`src/rtl/gray_pkg.sv`:
```
// Shared constants and types for the Gray code counter.
package gray_pkg;

  localparam int unsigned GRAY_BW_DEFAULT = 8;
  localparam int unsigned GRAY_BW_MAX     = 32;

  // Bound constants at maximum width; users slice down to their own width.
  localparam logic [GRAY_BW_MAX-1:0] GRAY_ALL_ONES = '1;
  localparam logic [GRAY_BW_MAX-1:0] GRAY_ZERO     = '0;

  // Kind of update taken on an edge, after priority resolution.
  typedef enum logic [1:0] {
    STEP_HOLD = 2'd0,
    STEP_LOAD = 2'd1,
    STEP_UP   = 2'd2,
    STEP_DOWN = 2'd3
  } step_e;

endpackage

```
`src/rtl/gray_code_counter_if.sv`:
```
// Control and result signals of the Gray code counter.
interface gray_code_counter_if
  import gray_pkg::*;
#(
  parameter int unsigned BW_DATA = GRAY_BW_DEFAULT
);

  logic               i_en;
  logic               i_up;
  logic               i_load;
  logic [BW_DATA-1:0] i_load_binary;
  logic [BW_DATA-1:0] o_binary;
  logic [BW_DATA-1:0] o_gray;
  logic               o_tc;

  // Counter side.
  modport slave (
    input  i_en, i_up, i_load, i_load_binary,
    output o_binary, o_gray, o_tc
  );

  // Controller side.
  modport master (
    output i_en, i_up, i_load, i_load_binary,
    input  o_binary, o_gray, o_tc
  );

endinterface

```
`src/rtl/gray_code_enc.sv`:
```
// Combinational binary to reflected Gray code encoder.
module gray_code_enc #(
  parameter int unsigned BW_DATA = 8
) (
  input  logic [BW_DATA-1:0] i_binary,
  output logic [BW_DATA-1:0] o_gray
);

  assign o_gray = i_binary ^ (i_binary >> 1);

endmodule

```
`src/rtl/gray_code_counter.sv`:
```
// Up/down binary counter with registered Gray code and terminal-count outputs.
// Optional macro GRAY_CNT_SAT_EN: saturate at the bound instead of wrapping.
module gray_code_counter
  import gray_pkg::*;
#(
  parameter int unsigned        BW_DATA  = GRAY_BW_DEFAULT,
  parameter logic [BW_DATA-1:0] INIT_VAL = '0
) (
  input  logic               i_clk,
  input  logic               i_rst,
  gray_code_counter_if.slave bus
);

  localparam logic [BW_DATA-1:0] L_ONES      = GRAY_ALL_ONES[BW_DATA-1:0];
  localparam logic [BW_DATA-1:0] L_ZERO      = GRAY_ZERO[BW_DATA-1:0];
  localparam logic [BW_DATA-1:0] L_INIT_GRAY = INIT_VAL ^ (INIT_VAL >> 1);

  logic [BW_DATA-1:0] r_binary;
  logic [BW_DATA-1:0] r_gray;
  logic               r_tc;

  step_e              w_step;
  logic               w_at_bound;
  logic [BW_DATA-1:0] w_next_bin;
  logic [BW_DATA-1:0] w_next_gray;
  logic               w_next_tc;

  // Resolve load/enable priority and form the next binary count.
  always_comb begin
    w_step     = STEP_HOLD;
    w_at_bound = 1'b0;
    w_next_bin = r_binary;
    w_next_tc  = 1'b0;

    if (bus.i_load) begin
      w_step = STEP_LOAD;
    end else if (bus.i_en) begin
      w_step = bus.i_up ? STEP_UP : STEP_DOWN;
    end

    case (w_step)
      STEP_LOAD: w_next_bin = bus.i_load_binary;
      STEP_UP: begin
        w_at_bound = (r_binary == L_ONES);
        w_next_bin = r_binary + BW_DATA'(1);
      end
      STEP_DOWN: begin
        w_at_bound = (r_binary == L_ZERO);
        w_next_bin = r_binary - BW_DATA'(1);
      end
      STEP_HOLD: w_next_bin = r_binary;
      default:   w_next_bin = r_binary;
    endcase

`ifdef GRAY_CNT_SAT_EN
    // Saturate: a step from the bound in the bound direction holds the count.
    if (w_at_bound) begin
      w_next_bin = r_binary;
    end
`endif

    w_next_tc = w_at_bound;
  end

  // Gray code derived from the next-state value so both outputs update together.
  gray_code_enc #(
    .BW_DATA (BW_DATA)
  ) u_gray_enc (
    .i_binary (w_next_bin),
    .o_gray   (w_next_gray)
  );

  // State registers with synchronous reset.
  always_ff @(posedge i_clk) begin
    if (i_rst) begin
      r_binary <= INIT_VAL;
      r_gray   <= L_INIT_GRAY;
      r_tc     <= 1'b0;
    end else begin
      r_binary <= w_next_bin;
      r_gray   <= w_next_gray;
      r_tc     <= w_next_tc;
    end
  end

  assign bus.o_binary = r_binary;
  assign bus.o_gray   = r_gray;
  assign bus.o_tc     = r_tc;

endmodule
```
`src/flat_wrapper.sv`:
```
// flat-port wrapper written by rule: the top's interface ports become plain ports
module gray_code_counter_flat import gray_pkg::*;
#(
  parameter int unsigned        BW_DATA  = GRAY_BW_DEFAULT,
  parameter logic [BW_DATA-1:0] INIT_VAL = '0
)
  (i_clk, i_rst, bus_i_en, bus_i_up, bus_i_load, bus_i_load_binary, bus_o_binary, bus_o_gray, bus_o_tc);
  gray_code_counter_if #(.BW_DATA(BW_DATA)) bus_i ();
  input  logic i_clk;
  input  logic i_rst;
  input wire logic [$bits(bus_i.i_en)-1:0] bus_i_en;
  input wire logic [$bits(bus_i.i_up)-1:0] bus_i_up;
  input wire logic [$bits(bus_i.i_load)-1:0] bus_i_load;
  input wire logic [$bits(bus_i.i_load_binary)-1:0] bus_i_load_binary;
  output wire logic [$bits(bus_i.o_binary)-1:0] bus_o_binary;
  output wire logic [$bits(bus_i.o_gray)-1:0] bus_o_gray;
  output wire logic [$bits(bus_i.o_tc)-1:0] bus_o_tc;
  assign bus_i.i_en = bus_i_en;
  assign bus_i.i_up = bus_i_up;
  assign bus_i.i_load = bus_i_load;
  assign bus_i.i_load_binary = bus_i_load_binary;
  assign bus_o_binary = bus_i.o_binary;
  assign bus_o_gray = bus_i.o_gray;
  assign bus_o_tc = bus_i.o_tc;
  gray_code_counter #(.BW_DATA(BW_DATA), .INIT_VAL(INIT_VAL)) u_core (.i_clk(i_clk), .i_rst(i_rst), .bus(bus_i));
endmodule
```
`config.mk`:
```
export PLATFORM = ihp-sg13g2
export DESIGN_NAME = gray_code_counter_flat
export DESIGN_NICKNAME = d
export VERILOG_FILES = /design/src/rtl/gray_pkg.sv /design/src/rtl/gray_code_counter_if.sv /design/src/rtl/gray_code_enc.sv /design/src/rtl/gray_code_counter.sv /design/src/flat_wrapper.sv
export SDC_FILE = /design/constraint.sdc
export NUM_CORES = 1
export LEC_CHECK = 0
export BUFFER_PORTS_ARGS = -buffer_cell sg13g2_buf_2
export CORE_AREA = 20 20 83 86
export DETAILED_ROUTE_END_ITERATION = 10
export DIE_AREA = 0 0 103 106
export GPL_TIMING_DRIVEN = 0
export PLACE_DENSITY = 0.85
export SETUP_SLACK_MARGIN = 0.5
export SKIP_LAST_GASP = 1
export SLEW_MARGIN = 20
export SYNTH_ARGS = -nofsm -noshare
export SYNTH_HDL_FRONTEND = slang
export SYNTH_SLANG_ARGS = --single-unit
export TNS_END_PERCENT = 5
```
`constraint.sdc`:
```
create_clock -name i_clk -period 3.3 [get_ports i_clk]
set_input_delay 0.33 -clock i_clk [delete_from_list [all_inputs] [get_ports i_clk]]
set_output_delay 0.33 -clock i_clk [all_outputs]
set_load 0.01 [all_outputs]
```
==> results.md, run 1 <==
* Area of placed instances at 0.002290 mm2
* Synth Instances at 122
* Final Wtd Congestion at 0.5046
* Pins over their fanout limit at 0
* Setup repair after global routing missed its margin: no
* Root cell of the clock tree: buf_2
* DRT Metal2 WL at 2224 um
* Number of different library cells in the post-synthesis netlist at 32
* Number of storage elements in the synthesis netlist at 16
* Number of placed I/O pins at 30
* Syn Area/Cell at 15.42 um2
* CP arrival at 1.53 ns
* Number of rows created at floorplan at 16
* Kind of cell adding the most delay to the critical path: buffers and inverters
* Number of post-CTS setup repair buffers at 0
* Capturing element type of the critical path: flop
* N_taps at 0
* Shortest clock period the worst path allows after layout at 1.444 ns
* Post-synth top flop: dfrbpq_1
* Data required time at the worst endpoint at 3.38 ns
* Period utilization at 43.77%
* Biggest fanout along the worst timing path at 8
* Hold slack at 0.3128 ns
* Post-detailed-placement half-perimeter wirelength at 3184 um
* Residual overflow from global routing at 0
* Post-layout nets at 191
* Most common library cell in the layout ignoring fill and taps: buf_2
* CTS-repair resized insts at 0
* Clock latency reported for the late side of the worst-skew pair at 0.20 ns
* Master of the slowest instance on the critical path: a221oi_1
* Sum of buffers and inverters on the critical path at 5
* Critical path type: input port to flop
* Final number of max-transition violations at 0
* H-tree lvl count at 2
* Max Clk Rate at 692.3 MHz
* Post-DR wirelength/cell at 22.78 um
* Clock input transition at the sequential cells of the worst setup and hold paths at 0.05 ns
* Overall die height at 106 um
* Most frequent cell on the critical path: buf_1
* Finish-stage setup viols at 0
* DR WL Metal4 at 116 um
* Antenna violations before repair at 0
* Ordered cell list for the critical path: buf_2 -> buf_1 -> buf_1 -> buf_4 -> buf_1 -> nor2_1 -> a221oi_1 -> nor3_1 -> a21o_1
* Leakage power summed over all cells at 0.1008 uW
* CTS Buffer Depth at 2
* Worst-case vdd ir drop at 2007 uV
* Sink count of the clock tree at 16
* Drc violations at 0
* Core Footprint at 0.003774 mm2
* Tightest Pin Transition at 0.2809 ns
* Total Routed Length at 4009 um
* Total design power at 445.1 uW
* Delay of the slowest cell on the worst path at 0.27 ns
* Commonest non-fill, non-tap cells in the layout: buf_2, nor2_1, dfrbpq_1, tiehi, buf_1
* CTS tree: built
* Sequential area share after synthesis at 41.66%
* Count of max-cap constraint violations at 0
* Final Hold Viols at 0
* Vias in the first global route at 958
* Effective utilization at floorplan at 49.86%
* Global-route usage over all layers at 5.462%
* Detailed-route vias per instance at 5.659
* Fraction of final layout cells with drive strength greater than 1 at 23.30%
* Cts hold-fix bufs at 0
* Detailed router's first-iteration violation count at 62
* Diodes inserted at 0
* Synthesized cell area at 0.001882 mm2
* Cts bufs inserted at 5
* Synthesis warning total at 1
* Result of the run: completed
* Fraction of the core area covered by cells at the end of the flow at 61.88%
* Relative slew slack at 88.80%
* Area growth syn-to-layout at 24.11%
* Area enclosed by the die boundary at 0.01092 mm2
* Pin count of the biggest net entering global routing at 9
* Type of element launching the critical path: input port
* DRT Pass-1 Iters at 4
* Setup TNS after final layout at 0 ns
* Antenna Violating Nets Remaining at 0
* Min-Delay Path Class: input port to flop
* Post-route design area at 0.002335 mm2
* First-pass GRT wire length at 6112 um
* Clock skew after layout at 0.01163 ns
* Power per standard cell area at 190.6 mW/mm2
* Overall die width at 103 um
* Number of buffer cells added on primary ports at 29
* Detailed-route via count at 996
* Routed length on Metal3 at 1668 um
-- cell usage after synthesis (all sizes together) (2+ instances only) --
master   n  area (um2)
nand2    7       50.80
dfrbpq  16       783.8
and3     4       50.80
nand3b   3       38.10
nor2    16       116.1
or3      3       39.92
nor3     8       79.83
a21oi    4       36.29
nor2b    7       67.13
o21ai    8       72.58
nand3    4       36.29
a221oi   4       58.06
xor2     4       58.06
and4     5       74.39
xnor2    6       87.09
buf      7       74.39
and2     2       18.14
nand2b   4       36.29
inv      3       16.33
-- worst reg2reg max path: stages (launching register included) --
cell,delay (ns)
dfrbpq_1,0.20
buf_8,0.09
nor4_2,0.19
nand4_1,0.17
and4_1,0.13
a221oi_1,0.19
nor3_1,0.10
a21o_1,0.11
-- metrics by stage --
step | setup WS, ns | std cells
floorplan | 2.055 | 137
global placement | 1.878 | 166
detailed placement | 1.636 | 171
CTS | 1.845 | 176
global route | 1.737 | 176
finish | 1.856 | 176
-- final timing paths --
check	start	slack, ns	cells past startpoint	end
max	bus_i_load	1.86	9	u_core.bus.o_gray[5]$_SDFF_PP0_
min	i_rst	0.31	2	u_core.bus.o_binary[2]$_SDFF_PP0_
max reg2reg	u_core.bus.o_binary[0]$_SDFF_PP0_	2.00	7	u_core.bus.o_gray[5]$_SDFF_PP0_
min reg2reg	u_core.bus.o_gray[7]$_SDFF_PP0_	0.45	3	u_core.bus.o_tc$_SDFF_PP0_
-- power by group --
group	switching, uW	total [uW]	internal (uW)
sequential	8.18	290	282
combinational	39.8	77.3	37.4
clock	47.9	78.1	30.0
-- metal layers --
metal / part of all wire [%] / global-route usage (%)
Metal4: 2.9 / 0
Metal3: 42 / 7.439
Metal2: 55 / 15.68
Metal5: 0 / 0
-- state kept, by name, indices dropped and copies added (netlist names) --
signal	cells
u_core.bus.o_binary	7
u_core.bus.o_tc	1
u_core.bus.o_gray	8
-- cell families (layout without fill, tap and decap cells) --
family	count (synthesis)	after routing	share of synthesized area [%]
simple gates	67	67	35.29
compound gates	18	18	10.12
flops	16	16	41.66
xor+xnor	10	10	7.715
buf+inv	10	49	4.822
other cells	1	16	0.3857
-- final cells by class --
cell class | count | area (um2)
clock buffers | 5 | 45.36
tie cells | 16 | 116.1
plain buffers | 7 | 74.39
fillers | 210 | 1439
inverters | 3 | 16.33
flip-flops and latches | 16 | 783.8
multi-input cells | 95 | 999.7
repair buffers | 34 | 299.4
Note: power is estimated with default switching activity, not from simulation.
==> run 2: changes to the inputs <==
ABC_AREA = 1   (was not set)
CORE_AREA = not set   (was 20 20 83 86)
CORE_MARGIN = 20   (was not set)
CORE_UTILIZATION = 49   (was not set)
DIE_AREA = not set   (was 0 0 103 106)
PLACE_DENSITY = 0.88   (was 0.85)
clock period = 1.2 ns   (was 3.3 ns; I/O delays follow)
==> run 2 against run 1 <==
Net effect:
- the run now ends with setup timing unresolved
- cell count increased by 41%
- critical path type unchanged
- setup slack got worse by 2.1 ns
- clock skew is 0.00075 ns lower
- first-iteration DRC count increased to 5.3 times the previous value
- highest routed layer is now Metal5
==> results.md, run 2 <==
* Startpoint of the lowest-slack hold path: bus_i_load_binary[7] (was i_rst)
* Capture instance of the worst register-to-register path: u_core.bus.o_gray[4]$_SDFF_PP0_ (was u_core.bus.o_gray[5]$_SDFF_PP0_)
* Pins over their fanout limit at 0 (unchanged)
* Number of rows created at floorplan at 16 (unchanged)
* Register-to-register path setup slack at -0.19 ns (was 2.00 ns)
* Sum of buffers and inverters on the critical path at 11 (was 5)
* Switching part of the total power at 23.95% (was 21.55%)
* Worst-case reg-to-reg path depth at 12 (was 7)
* Kind of cell adding the most delay to the critical path: buffers and inverters (unchanged)
* Flip-flop count of the largest register after layout at 8 (unchanged)
* CTS Buffer Depth at 2 (unchanged)
* Failing checks: setup timing
* Pin count of the biggest net entering global routing at 9 (unchanged)
* Post-synth top flop: dfrbpq_1 (unchanged)
* Antenna Violating Nets Remaining at 0 (unchanged)
* Number of different library cells in the post-synthesis netlist at 28 (was 32)
* Shortest clock period the worst path allows after layout at 1.415 ns
* Max Clk Rate at 706.6 MHz
* DRT Pass-1 Iters at 4 (unchanged)
* Vias in the first global route at 1405 (was 958)
* Commonest non-fill, non-tap cells in the layout: buf_1, buf_2, tiehi, nand2_2, nand3_1 (was buf_2, nor2_1, dfrbpq_1, tiehi, buf_1)
* Setup TNS after final layout at -1.651 ns (was 0 ns)
* Diodes inserted at 0 (unchanged)
* Antenna violations before repair at 0 (unchanged)
* Clock skew after layout at 0.01089 ns (was 0.01163 ns)
* Data required time at the worst endpoint at 1.26 ns (was 3.38 ns)
* Fraction of the core area covered by cells at the end of the flow at 77.98% (was 61.88%)
* Commonest cells in the synthesized netlist: nand2_1, nor2_1, dfrbpq_1, inv_1, nand3_1 (was dfrbpq_1, nor2_1, o21ai_1, nand2_1, nor3_1)
* Final Wtd Congestion at 0.5043 (was 0.5046)
* Cts bufs inserted at 5 (unchanged)
* Overall die width at 103.6 um (was 103 um)
* Core Footprint at 0.003832 mm2 (was 0.003774 mm2)
* Final worst slack at -0.2152 ns (was 1.856 ns)
* Clock input transition at the sequential cells of the worst setup and hold paths at 0.06 ns (was 0.05 ns)
* Area of placed instances at 0.002410 mm2 (was 0.002290 mm2)
* Type of element launching the critical path: input port (unchanged)
* Critical path type: input port to flop (unchanged)
* Overall die height at 103.6 um (was 106 um)
* Detailed-route vias per instance at 6.153 (was 5.659)
* Part of the power in the clock network at 15.2% (was 17.5%)
* Synthesis warning total at 1 (unchanged)
* Synthesized cell area at 0.001980 mm2 (was 0.001882 mm2)
* Synth Instances at 145 (was 122)
* Post-route design area at 0.002988 mm2 (was 0.002335 mm2)
* Effective utilization at floorplan at 51.66% (was 49.86%)
* Number of buffer cells added on primary ports at 29 (unchanged)
* Leakage power summed over all cells at 0.07727 uW (was 0.1008 uW)
* Tightest Pin Transition at 0.3222 ns (was 0.2809 ns)
* Period utilization at 117.9%
* CTS tree: built (unchanged)
* Worst Hold Endpoint: u_core.bus.o_gray[7]$_SDFF_PP0_ (was u_core.bus.o_binary[2]$_SDFF_PP0_)
* N_taps at 0 (unchanged)
* Master of the slowest instance on the critical path: mux2_1 (was a221oi_1)
* Fraction of final layout cells with drive strength greater than 1 at 33.87% (was 23.30%)
* Final number of max-transition violations at 0 (unchanged)
* Power per standard cell area at 440.6 mW/mm2 (was 190.6 mW/mm2)
* H-tree lvl count at 2 (unchanged)
* Hold Path Cell Cnt at 3 (was 2)
* Detailed-route via count at 1526 (was 996)
* Relative slew slack at 87.15% (was 88.80%)
* Post-layout nets at 263 (was 191)
* Area contributors post-synth: dfrbpq_1, nand3_1, nand2_1 (was dfrbpq_1, nor2_1, xnor2_1)
* Final Hold Viols at 0 (unchanged)
* Result of the run: finished, violations left (was completed)
* Sequential area share after synthesis at 39.60% (was 41.66%)
* Min-Delay Path Class: input port to flop (unchanged)
* Drc violations at 0 (unchanged)
* Part of the power in registers at 60.5% (was 65.1%)
* Net Switching at 315.3 uW (was 95.94 uW)
* Design internal power at 1001 uW (was 349.1 uW)
* Sink count of the clock tree at 16 (unchanged)
* Comb power frac at 24.3% (was 17.4%)
* Number of placed I/O pins at 30 (unchanged)
* Biggest fanout along the worst timing path at 4 (was 8)
* Detailed router's first-iteration violation count at 330 (was 62)
* Post-DR wirelength/cell at 26.76 um (was 22.78 um)
* Area enclosed by the die boundary at 0.01072 mm2 (was 0.01092 mm2)
* Count of max-cap constraint violations at 0 (unchanged)
* Most common library cell in the layout ignoring fill and taps: buf_1 (was buf_2)
* Clock latency reported for the late side of the worst-skew pair at 0.19 ns (was 0.20 ns)
* CP arrival at 1.48 ns (was 1.53 ns)
* Worst-case vdd ir drop at 4644 uV (was 2007 uV)
* Capturing element type of the critical path: flop (unchanged)
* Delay of the slowest cell on the worst path at 0.17 ns (was 0.27 ns)
* Finish-stage setup viols at 14 (was 0)
* Setup repair after global routing missed its margin: yes (was no)
* Total Routed Length at 6636 um (was 4009 um)
* Root cell of the clock tree: buf_2 (unchanged)
* Syn Area/Cell at 13.65 um2 (was 15.42 um2)
* Post-detailed-placement half-perimeter wirelength at 3493 um (was 3184 um)
* Number of storage elements in the synthesis netlist at 16 (unchanged)
* Leading area contributor after synthesis: dfrbpq_1 (unchanged)
* Global-route usage over all layers at 7.958% (was 5.462%)
* Launch point of the worst reg-to-reg path: u_core.bus.o_binary[4]$_SDFF_PP0_ (was u_core.bus.o_binary[0]$_SDFF_PP0_)
* Area growth syn-to-layout at 50.96% (was 24.11%)
* Residual overflow from global routing at 0 (unchanged)
* Top cell type's share of synthesized area at 39.60% (was 41.66%)
* First-pass GRT wire length at 9367 um (was 6112 um)
* Ordered cell list for the critical path: buf_8 -> buf_16 -> buf_16 -> nor2_2 -> buf_1 -> buf_1 -> buf_1 -> buf_1 -> buf_1 -> buf_1 -> buf_1 -> buf_1 -> nand3b_1 -> nand2_2 -> mux2_1 (was buf_2 -> buf_1 -> buf_1 -> buf_4 -> buf_1 -> nor2_1 -> a221oi_1 -> nor3_1 -> a21o_1)
* Most frequent cell on the critical path: buf_1 (unchanged)
==> run 2: layer usage <==
| metal | routed length [um] | vias to the layer above | global-route usage, % | share of wire, % |
|---|---|---|---|---|
| Metal5 | 2 | - | 0 | 0.030 |
| Metal3 | 2317 | 179 | 10.64 | 35 |
| Metal1 | - | 688 | - | - |
| Metal4 | 1362 | 2 | 1.374 | 21 |
| Metal2 | 2952 | 657 | 21.53 | 44 |
==> run 2: worst max-delay path by stage <==
stage	startpoint	to	slack, ns	cells past startpoint
final	bus_i_load	u_core.bus.o_gray[1]$_SDFF_PP0_	-0.22	15
after floorplan	bus_i_load	u_core.bus.o_gray[3]$_SDFF_PP0_	0.03	12
after global placement	bus_i_load	u_core.bus.o_gray[5]$_SDFF_PP0_	-0.24	13
after CTS	u_core.bus.o_binary[1]$_SDFF_PP0_	u_core.bus.o_gray[6]$_SDFF_PP0_	-0.01	12
after detailed placement	bus_i_load	u_core.bus.o_gray[5]$_SDFF_PP0_	-0.49	13
after global routing	bus_i_en	u_core.bus.o_gray[4]$_SDFF_PP0_	-0.29	13
==> run 2: cell type report <==
class                   instances  area (um2)
fillers                       155       843.7
flip-flops and latches         16       792.9
inverters                      15       105.2
clock buffers                   5       45.36
multi-input cells             109        1136
plain buffers                   4       74.39
tie cells                      16       116.1
repair buffers                 83       718.5
==> run 2: power by group through the flow <==
stage | Sequential, uW | Clock, uW | Combinational (uW)
after floorplan | 807 | 0 | 128
after global placement | 803 | 0 | 208
after detailed placement | 801 | 0 | 221
after CTS | 793 | 194 | 270
after global routing | 797 | 217 | 345
final | 796 | 200 | 320
==> run 2: worst reg2reg max path: cells and delay by family, from the launching register on <==
| kind | cells | stage delay (ns) |
|---|---|---|
| AOI/OAI and AO/OA | 1 | 0.11 |
| xor gates and xnor gates | 1 | 0.12 |
| buffers and inverters | 3 | 0.28 |
| DFF | 1 | 0.23 |
| and+or+nand+nor | 7 | 0.51 |
==> run 2: logic make-up (layout without fill, tap and decap cells) <==
family	count (synthesis)	count (layout)	share of synthesized area, %
and+or+nand+nor	79	79	35.48
AOI/OAI and AO/OA	21	21	10.80
buffers and inverters	19	107	6.784
DFF	16	16	39.60
xor gates and xnor gates	7	7	5.134
muxes	2	2	1.833
other	1	16	0.3667
==> run 2: what timing repair did <==
action / in CTS / in global routing
hold endpoints to repair: 0 / 0
resized for setup: 22 / 16
setup buffers: 40 / 11
hold buffers: 0 / 0
endpoints found under the setup margin: 18 / 23
pin swaps: 14 / 16
==> run 2: stage by stage <==
stage                     instances  setup slack, ns  total power, uW  hold slack, ns
after floorplan                 160          0.03465            935.7          0.2479
after global placement          189          -0.2422             1011          0.3229
after detailed placement        192          -0.4926             1022          0.3337
after CTS                       237         -0.01429             1257          0.1471
after global routing            248          -0.2921             1360          0.1544
final                           248          -0.2152             1317          0.1374
==> run 3: changes to the inputs <==
MAX_ROUTING_LAYER = Metal4   (was not set)
==> run 3 against run 2 <==
Net effect:
- hold slack improved by 0.0043 ns
- utilization increased by 0.14 points
- cell area increased by 0.18%
- highest routed layer is now Metal4
- setup slack got worse by 0.0055 ns
- the run still ends with setup timing unresolved
- total power increased by 0.15%
- routed wire length increased by 0.86%
- first-iteration DRC count decreased by 12%
- via count increased by 2.8%
- largest cell class unchanged
==> results.md, run 3 (same netlist as run 2, synthesis figures left out) <==
* Data required time at the worst endpoint at 1.26 ns (about the same)
* Master of the slowest instance on the critical path: mux2_1 (unchanged)
* Overall die width at 103.6 um (unchanged)
* Failing checks: setup timing (unchanged)
* DRT Metal2 WL at 2989 um (was 2952 um)
* Detailed-route vias per instance at 6.327 (was 6.153)
* # fillers at 155 (unchanged)
* Core Footprint at 0.003832 mm2 (unchanged)
* Antenna violations before repair at 0 (unchanged)
* First-pass GRT wire length at 9388 um (was 9367 um)
* Antenna Violating Nets Remaining at 0 (unchanged)
* Ordered cell list for the critical path: buf_8 -> buf_16 -> buf_16 -> nor2_2 -> buf_1 -> buf_1 -> buf_1 -> buf_1 -> buf_1 -> buf_1 -> buf_1 -> buf_1 -> nand3b_1 -> nand2_2 -> mux2_1 (unchanged)
* Switching part of the total power at 24.01% (was 23.95%)
* Diodes inserted at 0 (unchanged)
* Period utilization at 118.4% (was 117.9%)
* Number of placed I/O pins at 30 (unchanged)
* Detailed router's first-iteration violation count at 290 (was 330)
* DR WL Metal4 at 1303 um (was 1362 um)
* Global-route usage over all layers at 11.10% (was 7.958%)
* Pins over their fanout limit at 0 (unchanged)
* Post-layout nets at 263 (unchanged)
* Vias in the first global route at 1419 (was 1405)
* Relative slew slack at 87.19% (was 87.15%)
* Detailed-route via count at 1569 (was 1526)
* Cts bufs inserted at 5 (unchanged)
* Type of element launching the critical path: input port (unchanged)
* Part of the power in registers at 60.4% (was 60.5%)
* Final Hold Viols at 0 (unchanged)
* CP arrival at 1.48 ns (about the same)
* H-tree lvl count at 2 (unchanged)
* Min-Delay Path Class: input port to flop (unchanged)
* Power per standard cell area at 440.4 mW/mm2 (was 440.6 mW/mm2)
* CTS tree: built (unchanged)
* Most frequent cell on the critical path: buf_1 (unchanged)
* Worst slack at placement at -0.4926 ns (unchanged)
* Clock latency reported for the late side of the worst-skew pair at 0.18 ns (was 0.19 ns)
* Post-DR wirelength/cell at 26.99 um (was 26.76 um)
* Hold slack at 0.1417 ns (was 0.1374 ns)
* Design internal power at 1002 uW (was 1001 uW)
* Critical path type: input port to flop (unchanged)
* Comb power frac at 24.4% (was 24.3%)
* Fraction of final layout cells with drive strength greater than 1 at 33.87% (unchanged)
* Final number of max-transition violations at 0 (unchanged)
* Setup repair after global routing missed its margin: yes (unchanged)
* Biggest fanout along the worst timing path at 4 (unchanged)
* Cts hold-fix bufs at 0 (unchanged)
* Sink count of the clock tree at 16 (unchanged)
* Flip-flop count of the largest register after layout at 8 (unchanged)
* Residual overflow from global routing at 0 (unchanged)
* Worst-case vdd ir drop at 4625 uV (was 4644 uV)
* Clock skew after layout at 0.01025 ns (was 0.01089 ns)
* Routed length on Metal3 at 2399 um (was 2317 um)
* Overall die height at 103.6 um (unchanged)
* Post-detailed-placement half-perimeter wirelength at 3493 um (unchanged)
* N_taps at 0 (unchanged)
* Net Switching at 316.6 uW (was 315.3 uW)
* Final Wtd Congestion at 0.6254 (was 0.5043)
* Area enclosed by the die boundary at 0.01072 mm2 (unchanged)
* Final worst slack at -0.2206 ns (was -0.2152 ns)
* Delay of the slowest cell on the worst path at 0.17 ns (about the same)
* Drc violations at 0 (unchanged)
* Result of the run: finished, violations left (unchanged)
* Count of max-cap constraint violations at 0 (unchanged)
* Leakage power summed over all cells at 0.07703 uW (was 0.07727 uW)
* Shortest clock period the worst path allows after layout at 1.421 ns (was 1.415 ns)
* Area growth syn-to-layout at 51.24% (was 50.96%)
* Root cell of the clock tree: buf_2 (unchanged)
* Finish-stage setup viols at 14 (unchanged)
* Total Routed Length at 6693 um (was 6636 um)
* DRT Pass-1 Iters at 5 (was 4)
* Clock input transition at the sequential cells of the worst setup and hold paths at 0.06 ns (about the same)
* Capturing element type of the critical path: flop (unchanged)
* Commonest non-fill, non-tap cells in the layout: buf_1, buf_2, tiehi, nand2_2, nand3_1 (unchanged)
* Effective utilization at floorplan at 51.66% (unchanged)
* Part of the power in the clock network at 15.2% (about the same)
* Max Clk Rate at 703.9 MHz (was 706.6 MHz)
* Pin count of the biggest net entering global routing at 9 (unchanged)
* Tightest Pin Transition at 0.3213 ns (was 0.3222 ns)
* Number of rows created at floorplan at 16 (unchanged)
* Number of buffer cells added on primary ports at 29 (unchanged)
* CTS Buffer Depth at 2 (unchanged)
* Most common library cell in the layout ignoring fill and taps: buf_1 (unchanged)
-- run 3: timing repair --
item | CTS | global route
setup buffers | 40 | 11
setup endpoints to repair | 18 | 23
pin swaps | 14 | 16
gates resized for setup | 22 | 17
hold endpoints to repair | 0 | 0
-- run 3: layer usage --
| metal | GRT usage [%] | share of wire, % | vias up |
|---|---|---|---|
| Metal1 | - | - | 689 |
| Metal4 | 1.374 | 19 | 0 |
| Metal5 | - | 0 | - |
| Metal3 | 10.64 | 36 | 199 |
| Metal2 | 21.44 | 45 | 681 |
-- run 3: stage by stage --
stage                     power [uW]  utilization [%]  instances  setup TNS, ns  area (um2)
after floorplan                935.7                -        160              0        2125
after global placement          1011            62.31        189         -1.838        2388
after detailed placement        1022            62.88        192         -4.027        2410
after CTS                       1257            74.43        237       -0.03092        2852
after global routing            1359            78.13        248         -2.631        2994
final                           1318            78.13        248         -1.738        2994
-- run 3: power by group through the flow --
stage	registers, uW	logic [uW]	clock network [uW]
2_1_floorplan	807	128	0
4_1_cts	793	270	194
3_3_place_gp	803	208	0
6_report	796	322	200
5_1_grt	797	346	216
3_5_place_dp	801	221	0
-- run 3: final timing paths --
path	from	endpoint	slack, ns	depth (start not counted)
setup / recovery	bus_i_load	u_core.bus.o_gray[1]$_SDFF_PP0_	-0.22	15
hold / removal	bus_i_load_binary[7]	u_core.bus.o_gray[7]$_SDFF_PP0_	0.14	3
setup reg to reg	u_core.bus.o_binary[4]$_SDFF_PP0_	u_core.bus.o_gray[4]$_SDFF_PP0_	-0.20	12
hold reg to reg	u_core.bus.o_binary[1]$_SDFF_PP0_	u_core.bus.o_tc$_SDFF_PP0_	0.39	3
-- run 3: final cells by class --
class                   count  area (um2)  area share, %
repair buffers             83       723.9          24.18
multi-input cells         109        1136          37.94
tie cells                  16       116.1          3.879
inverters                  15       105.2          3.515
flip-flops and latches     16       792.9          26.48
clock buffers               5       45.36          1.515
plain buffers               4       74.39          2.485
-- run 3: critical path: cells and delay by family --
family,cells,cell delay [ns]
and+or+nand+nor,3,0.32
muxes,1,0.17
buffers and inverters,11,0.87
